**config.mk**
```make
export PLATFORM = asap7
export DESIGN_NAME = codeword_crc_appender
export DESIGN_NICKNAME = d
export VERILOG_FILES = /design/src/rtl/codec_pkg.sv /design/src/rtl/codeword_crc_appender.sv
export SDC_FILE = /design/constraint.sdc
export NUM_CORES = 1
export LEC_CHECK = 0
export BUFFER_PORTS_ARGS = -buffer_cell BUFx2_ASAP7_75t_R
export CAP_MARGIN = 15
export CORE_MARGIN = 1
export CORE_UTILIZATION = 60
export CORNER = WC
export CTS_CLUSTER_SIZE = 25
export DETAILED_ROUTE_END_ITERATION = 16
export PLACE_DENSITY = 0.92
export SLEW_MARGIN = 15
export SYNTH_ARGS = -nofsm -noshare
export SYNTH_HDL_FRONTEND = slang
export SYNTH_SLANG_ARGS = --single-unit
```
**constraint.sdc**
```tcl
# times in ps, capacitances in fF
create_clock -name clk -period 2170 [get_ports clk]
set_clock_uncertainty 15 [all_clocks]
set_input_delay 651 -clock clk [delete_from_list [all_inputs] [get_ports clk]]
set_output_delay 651 -clock clk [all_outputs]
set_load 5 [all_outputs]
```
**src/rtl/codec_pkg.sv**
```systemverilog
// Shared codec definitions: CRC-32/MPEG-2 constants, the word-wide CRC step
// used by both the appender and the decoder-side checker, and FSM states.
package codec_pkg;

    localparam logic [31:0] CRC32_POLY = 32'h04C11DB7;
    localparam logic [31:0] CRC32_INIT = 32'hFFFFFFFF;

    typedef enum logic {
        S_DATA = 1'b0,
        S_CRC  = 1'b1
    } state_t;

    // One full 32-bit word per call, bit 31 first, no reflection.
    function automatic logic [31:0] crc32_step(input logic [31:0] crc,
                                               input logic [31:0] data32);
        logic [31:0] c;
        c = crc;
        for (int i = 31; i >= 0; i--) begin
            if (c[31] ^ data32[i])
                c = {c[30:0], 1'b0} ^ CRC32_POLY;
            else
                c = {c[30:0], 1'b0};
        end
        return c;
    endfunction

endpackage

```
**src/rtl/codeword_crc_appender.sv**
```systemverilog
// Passes de-interleaved codeword words through and appends a CRC-32 word
// (tlast=1) after every CODEWORD_SIZE_IN_32 words, tagging each word with its index.
module codeword_crc_appender
    import codec_pkg::*;
#(
    parameter int CODEWORD_SIZE_IN_32 = 65,
    parameter int NUM_CODEWORDS       = 4
) (
    input  logic        clk,
    input  logic        rst,
    input  logic [31:0] s_axis_tdata,
    input  logic        s_axis_tvalid,
    output logic        s_axis_tready,
    output logic [31:0] m_axis_tdata,
    output logic        m_axis_tvalid,
    input  logic        m_axis_tready,
    output logic        m_axis_tlast,
    output logic [1:0]  m_axis_tuser
);

    state_t      state;
    state_t      state_nxt;
    logic [6:0]  word_cnt;
    logic [1:0]  cw_idx;
    logic [31:0] crc;

    logic load_ok;
    logic accept;
    logic crc_load;
    logic last_word;

    assign load_ok       = !m_axis_tvalid || m_axis_tready;
    assign s_axis_tready = (state == S_DATA) && load_ok;
    assign accept        = s_axis_tvalid && s_axis_tready;
    assign crc_load      = (state == S_CRC) && load_ok;
    assign last_word     = (word_cnt == 7'(CODEWORD_SIZE_IN_32 - 1));

    always_comb begin
        state_nxt = state;
        case (state)
            S_DATA: if (accept && last_word) state_nxt = S_CRC;
            S_CRC:  if (load_ok)             state_nxt = S_DATA;
            default:                         state_nxt = S_DATA;
        endcase
    end

    always_ff @(posedge clk or posedge rst) begin
        if (rst) state <= S_DATA;
        else     state <= state_nxt;
    end

    // Output register: freezes while the consumer stalls, otherwise reloads
    // with the CRC word, a new data word, or goes empty.
    always_ff @(posedge clk or posedge rst) begin
        if (rst) begin
            m_axis_tdata  <= '0;
            m_axis_tvalid <= 1'b0;
            m_axis_tlast  <= 1'b0;
            m_axis_tuser  <= '0;
        end else if (load_ok) begin
            if (crc_load) begin
                m_axis_tdata  <= crc;
                m_axis_tvalid <= 1'b1;
                m_axis_tlast  <= 1'b1;
                m_axis_tuser  <= cw_idx;
            end else if (accept) begin
                m_axis_tdata  <= s_axis_tdata;
                m_axis_tvalid <= 1'b1;
                m_axis_tlast  <= 1'b0;
                m_axis_tuser  <= cw_idx;
            end else begin
                m_axis_tvalid <= 1'b0;
            end
        end
    end

    always_ff @(posedge clk or posedge rst) begin
        if (rst) begin
            word_cnt <= '0;
            cw_idx   <= '0;
            crc      <= CRC32_INIT;
        end else if (accept) begin
            crc      <= crc32_step(crc, s_axis_tdata);
            word_cnt <= last_word ? 7'd0 : word_cnt + 7'd1;
        end else if (crc_load) begin
            crc    <= CRC32_INIT;
            cw_idx <= (cw_idx == 2'(NUM_CODEWORDS - 1)) ? 2'd0 : cw_idx + 2'd1;
        end
    end

endmodule
```
# Yosys cells after proc, flatten, opt, wreduce, memory -nomap -nowiden
# Cells that the tools add are included.
# totals
mem_count	0
output_inout_bits	37
regBits	78
ramBits	0
latchBits	0
rom_bits	0
# op_classes
n_shift	0
n_eq_ne	2
n_addsub	2
n_reduce_logical	9
div_mod_pow	0
n_mux	78
n_mul	0
n_lt_le_gt_ge	0
n_bitwise	66
# ops
cell	n
$mux W32	35
$mux W27	32
$not A14 Y14	32
$xor A1 B1 Y1	32
$add A7 B1 Y7 const B	1
$eq A7 B7 Y1 const B	1
$mux W7	1
$mux W1	6
$mux W2	3
$logic_and A1 B1 Y1	4
$reduce_and A2 Y1	2
$add A2 B1 Y2 const B	1
$eq A2 B2 Y1 const B	1
$not A1 Y1	2
$pmux W1 S2	1
$reduce_bool A2 Y1	1
$logic_not A1 Y1	1
$logic_or A1 B1 Y1	1

# Logic depth before layout (Yosys ltp)
# Gate-level depths: netlist of the first run.
# logic_depth
ltp_word	98
depth_mapped	12
ltp_nobuf	12

# Worst setup path before layout of the first run
# Ideal clock, no wire load.
# synth_timing
path_type	input to output
start	in m_axis_tready
end	out s_axis_tready
setup_slack_ps	760.9
n_path_buf	0
stages	2
required_time_ps	1504.0
arrival_ps	743.1
cell_sequence	NOR2x1 -> NOR2x1
# synth_via
elab_chain_cells	2
# synth_rtl
element	line_no	rtl
start, declared	codeword_crc_appender.sv:16	input logic m_axis_tready,
$logic_or A1 B1 Y1	codeword_crc_appender.sv:32	assign load_ok = !m_axis_tvalid || m_axis_tready;
$logic_and A1 B1 Y1	codeword_crc_appender.sv:33	assign s_axis_tready = (state == S_DATA) && load_ok;
end, declared	codeword_crc_appender.sv:13	output logic s_axis_tready,
# No other way between the ends.

# Worst setup path after layout of the first run
# Ends and elaborated chain as after synthesis.

==> results of run 1 <==
worst max-delay path: stages:
cell	delay, ps
BUFx2	25
NOR2x1	38
NOR2x1	39
BUFx2	51
metal layers:
metal | track usage | up-vias | wire length, um
M3 | 0.277 | 580 | 1190
M6 | 0 | 0 | 0
M7 | 0 | - | 0
M2 | 0.249 | 3478 | 603
M1 | - | 2083 | -
M4 | 0.0222 | 86 | 255
M5 | 0.0321 | 0 | 89
how the worst max path moves through the flow:
stage / startpoint / end / slack, ps / cells past startpoint
6_report: m_axis_tready / s_axis_tready / 699 / 4
2_1_floorplan: m_axis_tready / s_axis_tready / 761 / 2
4_1_cts: m_axis_tready / s_axis_tready / 698 / 4
3_3_place_gp: m_axis_tready / s_axis_tready / 704 / 4
5_1_grt: m_axis_tready / s_axis_tready / 689 / 4
3_5_place_dp: m_axis_tready / s_axis_tready / 699 / 4
state kept, by name, summed over array words and instances, names as in the netlist:
register	count
crc	32
m_axis_tlast	1
m_axis_tdata	32
m_axis_tvalid	1
cw_idx	2
state	1
m_axis_tuser	2
word_cnt	7
area by class of cell:
| cell class | count | area share |
|---|---|---|
| Multi-Input combinational cell | 466 | 0.593 |
| Sequential cell | 78 | 0.267 |
| Timing Repair Buffer | 79 | 0.0538 |
| Tie cell | 78 | 0.0308 |
| Tap cell | 94 | 0.0248 |
| Inverter | 39 | 0.0158 |
| Clock buffer | 10 | 0.00988 |
| Clock inverter | 6 | 0.00501 |
metrics by stage:
| step | setup slack (ps) | instances | instance area (sq um) | hold slack (ps) |
|---|---|---|---|---|
| final | 699 | 850 | 111 | 67.2 |
| after floorplan | 761 | 684 | 102 | 65.5 |
| after CTS | 698 | 848 | 110 | 68.3 |
| after detailed placement | 699 | 832 | 109 | 69.0 |
| after global placement | 704 | 832 | 109 | 68.7 |
| after global routing | 689 | 850 | 111 | 70.5 |
cell usage in the layout, fill, tap and decap left out, drive strengths merged:
cell,netlist,final
XNOR2,213,213
BUF,23,89
DFFASRHQN,78,78
TIEHI,1,78
XOR2,75,75
AOI21,58,58
INV,39,45
NAND2,34,34
OA211,32,32
AND3,23,23
AOI22,8,8
OR3,6,6
NOR2,4,4
OR2,3,3
OA21,3,3
AND2,2,2
AO21,2,2
OAI21,1,1
AND4,1,1
AND5,1,1
cell families after synthesis:
family / count (synthesis)
AOI/OAI and AO/OA: 104
xor gates and xnor gates: 288
buffers and inverters: 62
DFF: 78
other: 1
and+or+nand+nor: 74
==> flow_summary_export.csv, run 1 <==
group,metric,value,unit
worst_setup_path,cp_data_required_time,1504,ps
logic_synthesis,synthAdderAreaFrac,0,
floorplanning,die_h,14.8,um
floorplanning,fp-row-count,47,
route,drcViolationCount,0,
timing,final-setup-viol-count,0,
clock_network,cts_tree,"built",
timing,slew-limit-headroom,0.128,
placed_design,hpwl,1560,um
worst_setup_path,criticalPathCategory,"input port to primary output",
cells_and_area,post_route_cells_drive_above_1_share,0.504,
timing,tightestPinTransition,279,ps
logic_synthesis,yosysTopAreaCell,"DFFASRHQNx1",
placed_design,numPortBuffers,72,
clock_network,cts_buffers,9,
route,wl,2130,um
floorplanning,ioPinCount,73,
cells_and_area,nFillCells,635,
min_path,min_from,"m_axis_tuser[1]",
floorplanning,die_area,220,sq um
grt,grt_first_pass_wirelength,3200,um
route,drt_iter0_markers,153,
logic_synthesis,yosysMostFrequentCell,"XNOR2x2",
worst_setup_path,timing.rr.start,"crc[29]",
logic_synthesis,synth_xor_area_frac,0.475,
cells_and_area,n_antenna_cell,0,
timing,hold_viol,0,
timing,fmax,680,MHz
grt,grt_use_total,0.120,
worst_setup_path,reg2reg_slack,1258,ps
cells_and_area,fin_util,0.684,
worst_setup_path,crit_fanout,6,
logic_synthesis,synth_area_leaders,"DFFASRHQNx1 30%, XNOR2x2 28%, XOR2x2 12%",
clock_network,cts_setup_buffers,0,
logic_synthesis,synth_top_flop_cell,"DFFASRHQNx1",
clock_network,clkTransAtPathRegs,39,ps
clock_network,clock_path_buffers,2,
logic_synthesis,synth_simple_gate_area_share,0.0661,
timing,grt_setup_unrepaired,"false",
cells_and_area,regArea,29.6,sq um
min_path,holdPathEnd,"m_axis_tuser[1]",
logic_synthesis,yosys.area.top_type_share,0.300,
placed_design,place_congestion,0.641,
min_path,worstHoldPathType,"register to register",
route,wl_per_cell,2.51,um
cells_and_area,area_growth_syn_to_layout,12.2,%
worst_setup_path,start_kind,"input port",
clock_network,ctsRootBufferMaster,"BUFx4",
cells_and_area,multi_input_area,65.6,sq um
logic_synthesis,synth_warnings,1,
floorplanning,die_x,14.8,um
floorplanning,start_util,0.610,
cells_and_area,fin_nets,787,
clock_network,insertion_delay,97,ps
worst_setup_path,reg2regPathDepth,12,
grt,grt_pass1_vias,5713,
logic_synthesis,synth-seq-cells,78,
worst_setup_path,critPathCaptureType,"primary output",
grt,grt-ovfl-total,0,
floorplanning,coreArea,162,sq um
route,drt-pass1-iter-count,4,
route,via_count,6227,
worst_setup_path,r2r_end,"crc[23]",
timing,fin_crit_sh,0.678,
logic_synthesis,synth_seq_area_share,0.300,
timing,drv_slew,0,
worst_setup_path,critPathArrivalTime,805,ps
logic_synthesis,ys_types,22,
logic_synthesis,synth_comb_area_leader,"XOR/XNOR gates",
flow_run,cap_violations,0,
logic_synthesis,async_flop_share,1.00,
timing,fin_setup_tns,0,ps
logic_synthesis,synth_compound_area_frac,0.124,
timing,fin_crit,1471,ps
clock_network,cts.repair.resized,0,
logic_synthesis,syn_area,98.6,sq um
route,ant_nets,0,
logic_synthesis,syn_area_per_cell,0.162,sq um
clock_network,cts_hold_buf,0,
route,vias_per_cell,7.33,
logic_synthesis,yosys-top-cells-count,"174 x XNOR2x2, 78 x DFFASRHQNx1, 71 x XOR2x2, 58 x AOI21x1",
min_path,whs_path_depth,1,
clock_network,clock_sinks,78,
status,status,"finished clean",
logic_synthesis,syn_inst,607,
clock_network,cts_max_level,3,
grt,grt_max_degree,97,
Power of run 1 is not shown: default switching activity piles up to over one toggle a cycle in this logic, so the estimate is an artifact.
==> run 2, diff against run 1 <==
--- a/config.mk
+++ b/config.mk
@@ -8,11 +8,11 @@
 export BUFFER_PORTS_ARGS = -buffer_cell BUFx2_ASAP7_75t_R
 export CAP_MARGIN = 15
 export CORE_MARGIN = 1
-export CORE_UTILIZATION = 60
+export CORE_UTILIZATION = 55
 export CORNER = WC
 export CTS_CLUSTER_SIZE = 25
 export DETAILED_ROUTE_END_ITERATION = 16
-export PLACE_DENSITY = 0.92
+export PLACE_DENSITY = 0.89
 export SLEW_MARGIN = 15
 export SYNTH_ARGS = -nofsm -noshare
 export SYNTH_HDL_FRONTEND = slang
==> constraint.sdc (replaced) <==
# times in ps, capacitances in fF
create_clock -name clk -period 1228 [get_ports clk]
set_clock_uncertainty 15 [all_clocks]
set_input_delay 368.4 -clock clk [delete_from_list [all_inputs] [get_ports clk]]
set_output_delay 368.4 -clock clk [all_outputs]
set_load 5 [all_outputs]
==> run 2 against run 1 <==
Compared with the run above:
- final area hardly changed
- wire length is 4.5% lower
- via count is 2.4% lower
- critical path type is now input port to register
- critical endpoint is now crc[8]
==> flow_summary_export.csv, run 2 (synthesis results as in run 1) <==
group,metric,value,unit
placed_design,place_congestion,0.620,
cells_and_area,fin_area,111,sq um
route,drcViolationCount,0,
worst_setup_path,crit_chain,"BUFx2 -> XNOR2x1 -> XNOR2x1 -> XNOR2x2 -> XNOR2x2 -> XNOR2x2 -> XOR2x2 -> XNOR2x2 -> XOR2x2 -> XNOR2x1 -> XOR2x2 -> XNOR2x1 -> AOI21x1",
worst_setup_path,slowest_stage,"XNOR2x2",
timing,fin_crit,1079,ps
clock_network,cts_max_level,3,
route,wl,2040,um
clock_network,cts_buffers,9,
clock_network,cts.repair.resized,0,
timing,fmax,927,MHz
worst_setup_path,reg2reg_slack,316,ps
timing,fin_crit_sh,0.879,
worst_setup_path,start_kind,"input port",
grt,grt_pass1_vias,5639,
route,drt-pass1-iter-count,4,
cells_and_area,largestRegisters,"crc x32, m_axis_tdata x32, word_cnt x7",
clock_network,clock_sinks,78,
cells_and_area,n_antenna_cell,0,
worst_setup_path,timing.rr.start,"crc[31]",
route,wl_per_cell,2.39,um
clock_network,ctsRootBufferMaster,"BUFx4",
route,vias_per_cell,7.12,
clock_network,cts_setup_buffers,0,
worst_setup_path,crit_fanout,6,
timing,final-setup-viol-count,0,
flow_run,cap_violations,0,
grt,m4_usage,0.0197,
grt,gr-usage-m2,0.227,
cells_and_area,fin_nets,786,
clock_network,clock_path_buffers,2,
timing,grt_setup_unrepaired,"false",
grt,m3_usage,0.243,
grt,grt_use_total,0.107,
worst_setup_path,criticalPathCategory,"input port to register",
floorplanning,die_x,15.4,um
floorplanning,fp-row-count,49,
worst_setup_path,crit_family,"XOR/XNOR gates",
floorplanning,start_util,0.559,
grt,grt_max_degree,53,
cells_and_area,area_growth_syn_to_layout,12.2,%
cells_and_area,multi_input_area,65.6,sq um
worst_setup_path,cp_data_required_time,1271,ps
min_path,min_from,"crc[0]",
clock_network,clkTransAtPathRegs,42,ps
grt,grt-ovfl-total,0,
min_path,worstHoldPathType,"register to register",
cells_and_area,layout_commonest_cell,"XNOR2x2",
worst_setup_path,critPathCaptureType,"register",
floorplanning,ioPinCount,73,
placed_design,placed_cell_area,109,sq um
timing,slew-limit-headroom,0.244,
placed_design,hpwl,1560,um
min_path,whs_path_depth,1,
cells_and_area,regArea,29.6,sq um
timing,hold_viol,0,
clock_network,cts_tree,"built",
route,via_count,6075,
cells_and_area,post_route_cells_drive_above_1_share,0.503,
cells_and_area,final_cell_mix,"174 x XNOR2x2, 78 x DFFASRHQNx1, 78 x TIEHIx1, 77 x BUFx2, 71 x XOR2x2",
route,drt_iter0_markers,170,
floorplanning,die_area,237,sq um
timing,fin_setup_tns,0,ps
worst_setup_path,cp_num_buf_inv,1,
timing,tightestPinTransition,242,ps
grt,grt_first_pass_wirelength,3090,um
floorplanning,die_h,15.4,um
route,ant_nets,0,
min_path,holdPathEnd,"m_axis_tdata[0]",
timing,drv_slew,0,
worst_setup_path,r2r_end,"crc[8]",
timing,whs,67.6,ps
floorplanning,coreArea,176,sq um
placed_design,numPortBuffers,72,
clock_network,insertion_delay,95,ps
clock_network,cts_hold_buf,0,
status,status,"finished clean",
worst_setup_path,cp_slowest_stage_delay,84,ps
worst_setup_path,reg2regPathDepth,12,
cells_and_area,nFillCells,717,
worst_setup_path,critPathArrivalTime,1122,ps
grt,top_usage_layer,"M3",
## run 2: cell count changes in the layout (fill, tap and decap cells not counted)
| cell | previous run | this run |
|---|---|---|
| BUFx3 | 0 | 2 |
| BUFx6f | 2 | 0 |
| INVx5 | 0 | 2 |
| INVx6 | 2 | 0 |
| BUFx2 | 76 | 77 |
| BUFx4f | 1 | 0 |
| BUFx8 | 1 | 0 |
| CKINVDCx5p33 | 0 | 1 |
| INVx4 | 3 | 2 |
## run 2: worst max path at each step
stage                     cells past startpoint       to  slack [ps]        startpoint
after floorplan                              12   crc[2]         158  s_axis_tdata[30]
after global placement                       13  crc[11]          75  s_axis_tdata[30]
after detailed placement                     13   crc[8]          63  s_axis_tdata[31]
after CTS                                    13   crc[8]         160  s_axis_tdata[31]
after global routing                         13   crc[8]         146  s_axis_tdata[31]
final                                        13   crc[8]         149  s_axis_tdata[31]
## run 2: per-stage QoR
stage                     std cells   util  worst slack, ps
after floorplan                 684      -              158
after global placement          837  0.617             75.1
after detailed placement        837  0.617             63.3
after CTS                       853  0.627              160
after global routing            853  0.627              146
final                           853  0.627              149
## run 2: metal layers
metal  wire [um]  vias to the layer above
M3          1130                      475
M7             0                        -
M1             -                     2084
M6             0                        0
M2           611                     3442
M5            71                        0
M4           226                       74
## run 2: cell type report
type                            count  area share
Timing Repair Buffer               78      0.0517
Clock inverter                      6     0.00685
Inverter                           39      0.0158
Multi-Input combinational cell    466       0.593
Tap cell                           98      0.0258
Clock buffer                       10     0.00896
Tie cell                           78      0.0308
Sequential cell                    78       0.267
Power of run 2 is left out for the same reason.
==> run 3, diff against run 2 <==
--- a/config.mk
+++ b/config.mk
@@ -7,8 +7,10 @@
 export LEC_CHECK = 0
 export BUFFER_PORTS_ARGS = -buffer_cell BUFx2_ASAP7_75t_R
 export CAP_MARGIN = 15
+export CELL_PAD_IN_SITES_DETAIL_PLACEMENT = 1
+export CELL_PAD_IN_SITES_GLOBAL_PLACEMENT = 1
 export CORE_MARGIN = 1
-export CORE_UTILIZATION = 55
+export CORE_UTILIZATION = 45
 export CORNER = WC
 export CTS_CLUSTER_SIZE = 25
 export DETAILED_ROUTE_END_ITERATION = 16
==> run 3 against run 2 <==
Compared with the run above:
- register-to-register slack better by 4 ps
- global-route usage is 0.90 points lower
- final area is 0.79% higher
- fmax is 0.33% higher
- setup slack better by 3.5 ps
- final cell count is 1.1% higher
- die area is 19% higher
- count of clock-buffer cells in the layout is 1 lower
- sequential share of layout area is 0.21 points lower
==> flow_summary_export.csv, run 3 (synthesis results as in run 1) <==
group,metric,value,unit
status,status,"finished clean",
placed_design,numPortBuffers,72,
worst_setup_path,cp_num_buf_inv,1,
route,via_count,6123,
worst_setup_path,critPathCaptureType,"register",
route,wl_m4,175,um
cells_and_area,nFillCells,1293,
grt,grt-ovfl-total,0,
floorplanning,fp-row-count,54,
worst_setup_path,r2r_end,"crc[12]",
timing,hold_viol,0,
worst_setup_path,path_depth,13,
floorplanning,ioPinCount,73,
cells_and_area,post_route_cells_drive_above_1_share,0.503,
clock_network,cts_hold_buf,0,
cells_and_area,final_cells,862,
min_path,min_from,"m_axis_tuser[1]",
placed_design,hpwl,1730,um
floorplanning,die_x,16.8,um
worst_setup_path,reg2regPathDepth,12,
worst_setup_path,criticalPathCategory,"input port to register",
floorplanning,die_h,16.8,um
worst_setup_path,timing.rr.start,"crc[29]",
worst_setup_path,crit_fanout,6,
cells_and_area,area_growth_syn_to_layout,13.1,%
route,highest-signal-layer,"M5",
cells_and_area,regArea,29.6,sq um
cells_and_area,final_cell_mix,"174 x XNOR2x2, 78 x DFFASRHQNx1, 78 x TIEHIx1, 75 x BUFx2, 71 x XOR2x2",
timing,final-setup-viol-count,0,
worst_setup_path,crit_family,"XOR/XNOR gates",
route,ant_nets,0,
route,wl_m3,1260,um
clock_network,clock_path_buffers,2,
clock_network,cts_max_level,3,
worst_setup_path,cp_data_required_time,1276,ps
route,m2_length,760,um
clock_network,clkTransAtPathRegs,43,ps
route,drt_iter0_markers,136,
cells_and_area,fin_nets,785,
route,drt-pass1-iter-count,3,
timing,fin_setup_tns,0,ps
timing,drv_slew,0,
cells_and_area,n_antenna_cell,0,
placed_design,placed_cell_area,109,sq um
worst_setup_path,start_kind,"input port",
route,vias_per_cell,7.10,
cells_and_area,largestRegisters,"crc x32, m_axis_tdata x32, word_cnt x7",
floorplanning,die_area,282,sq um
timing,grt_setup_unrepaired,"false",
timing,whs,68.5,ps
grt,grt_max_degree,72,
floorplanning,coreArea,215,sq um
worst_setup_path,cp_common_cell,"XNOR2x1",
worst_setup_path,critPathArrivalTime,1124,ps
grt,grt_first_pass_wirelength,3420,um
worst_setup_path,reg2reg_slack,319,ps
clock_network,cts_buffers,9,
route,wl_per_cell,2.62,um
timing,tightestPinTransition,256,ps
route,drcViolationCount,0,
clock_network,cts_setup_buffers,0,
clock_network,cts_tree,"built",
cells_and_area,layout_commonest_cell,"XNOR2x2",
timing,fin_crit_sh,0.876,
timing,slew-limit-headroom,0.201,
flow_run,cap_violations,0,
worst_setup_path,slowest_stage,"XNOR2x2",
clock_network,cts.repair.resized,0,
timing,fin_crit,1076,ps
timing,fmax,930,MHz
cells_and_area,multi_input_area,65.6,sq um
floorplanning,start_util,0.459,
worst_setup_path,crit_chain,"BUFx2 -> XNOR2x2 -> XOR2x2 -> XNOR2x1 -> XNOR2x2 -> XOR2x2 -> XNOR2x1 -> XNOR2x1 -> XOR2x1 -> XNOR2x2 -> XOR2x2 -> XNOR2x1 -> AOI22x1",
grt,grt_pass1_vias,5851,
clock_network,insertion_delay,101,ps
min_path,whs_path_depth,1,
grt,grt_use_total,0.0982,
placed_design,place_congestion,0.601,
clock_network,clock_sinks,78,
cells_and_area,fin_area,112,sq um
min_path,holdPathEnd,"m_axis_tuser[1]",
route,wl,2260,um
worst_setup_path,cp_slowest_stage_delay,85,ps
min_path,worstHoldPathType,"register to register",
clock_network,ctsRootBufferMaster,"BUFx4",
placed_design,dp_cells,846,
## run 3: changes by cell type in the layout (fill, tap and decap cells not counted), sizes merged
| cell | delta |
|---|---|
| BUF | -2 |
| INV | -1 |
| CKINVDC | +2 |
## run 3: metrics by stage
step,util,worst slack (ps)
floorplan,-,158
global placement,0.508,70.9
detailed placement,0.508,58.0
CTS,0.519,158
global route,0.519,146
finish,0.519,152
## run 3: worst max path at each step
stage | slack (ps) | end | from
CTS | 158 | crc[5] | s_axis_tdata[30]
global placement | 71 | crc[12] | s_axis_tdata[29]
floorplan | 158 | crc[2] | s_axis_tdata[30]
global route | 146 | crc[12] | s_axis_tdata[29]
finish | 152 | crc[5] | s_axis_tdata[30]
detailed placement | 58 | crc[11] | s_axis_tdata[30]
## run 3: area by class of cell
class                   count  share of cell area
clock buffers               9             0.00824
repair buffers             77              0.0511
tie cells                  78              0.0306
well taps                 108              0.0282
inverters                  39              0.0157
clock inverters             7              0.0128
flip-flops and latches     78               0.265
multi-input cells         466               0.588
## run 3: per-layer routing
layer / up-vias / track usage
M7: - / 0
M6: 0 / 0
M5: 0 / 0.0222
M4: 69 / 0.0193
M3: 365 / 0.222
M2: 3613 / 0.209
M1: 2076 / -
Power of run 3 is left out for the same reason.
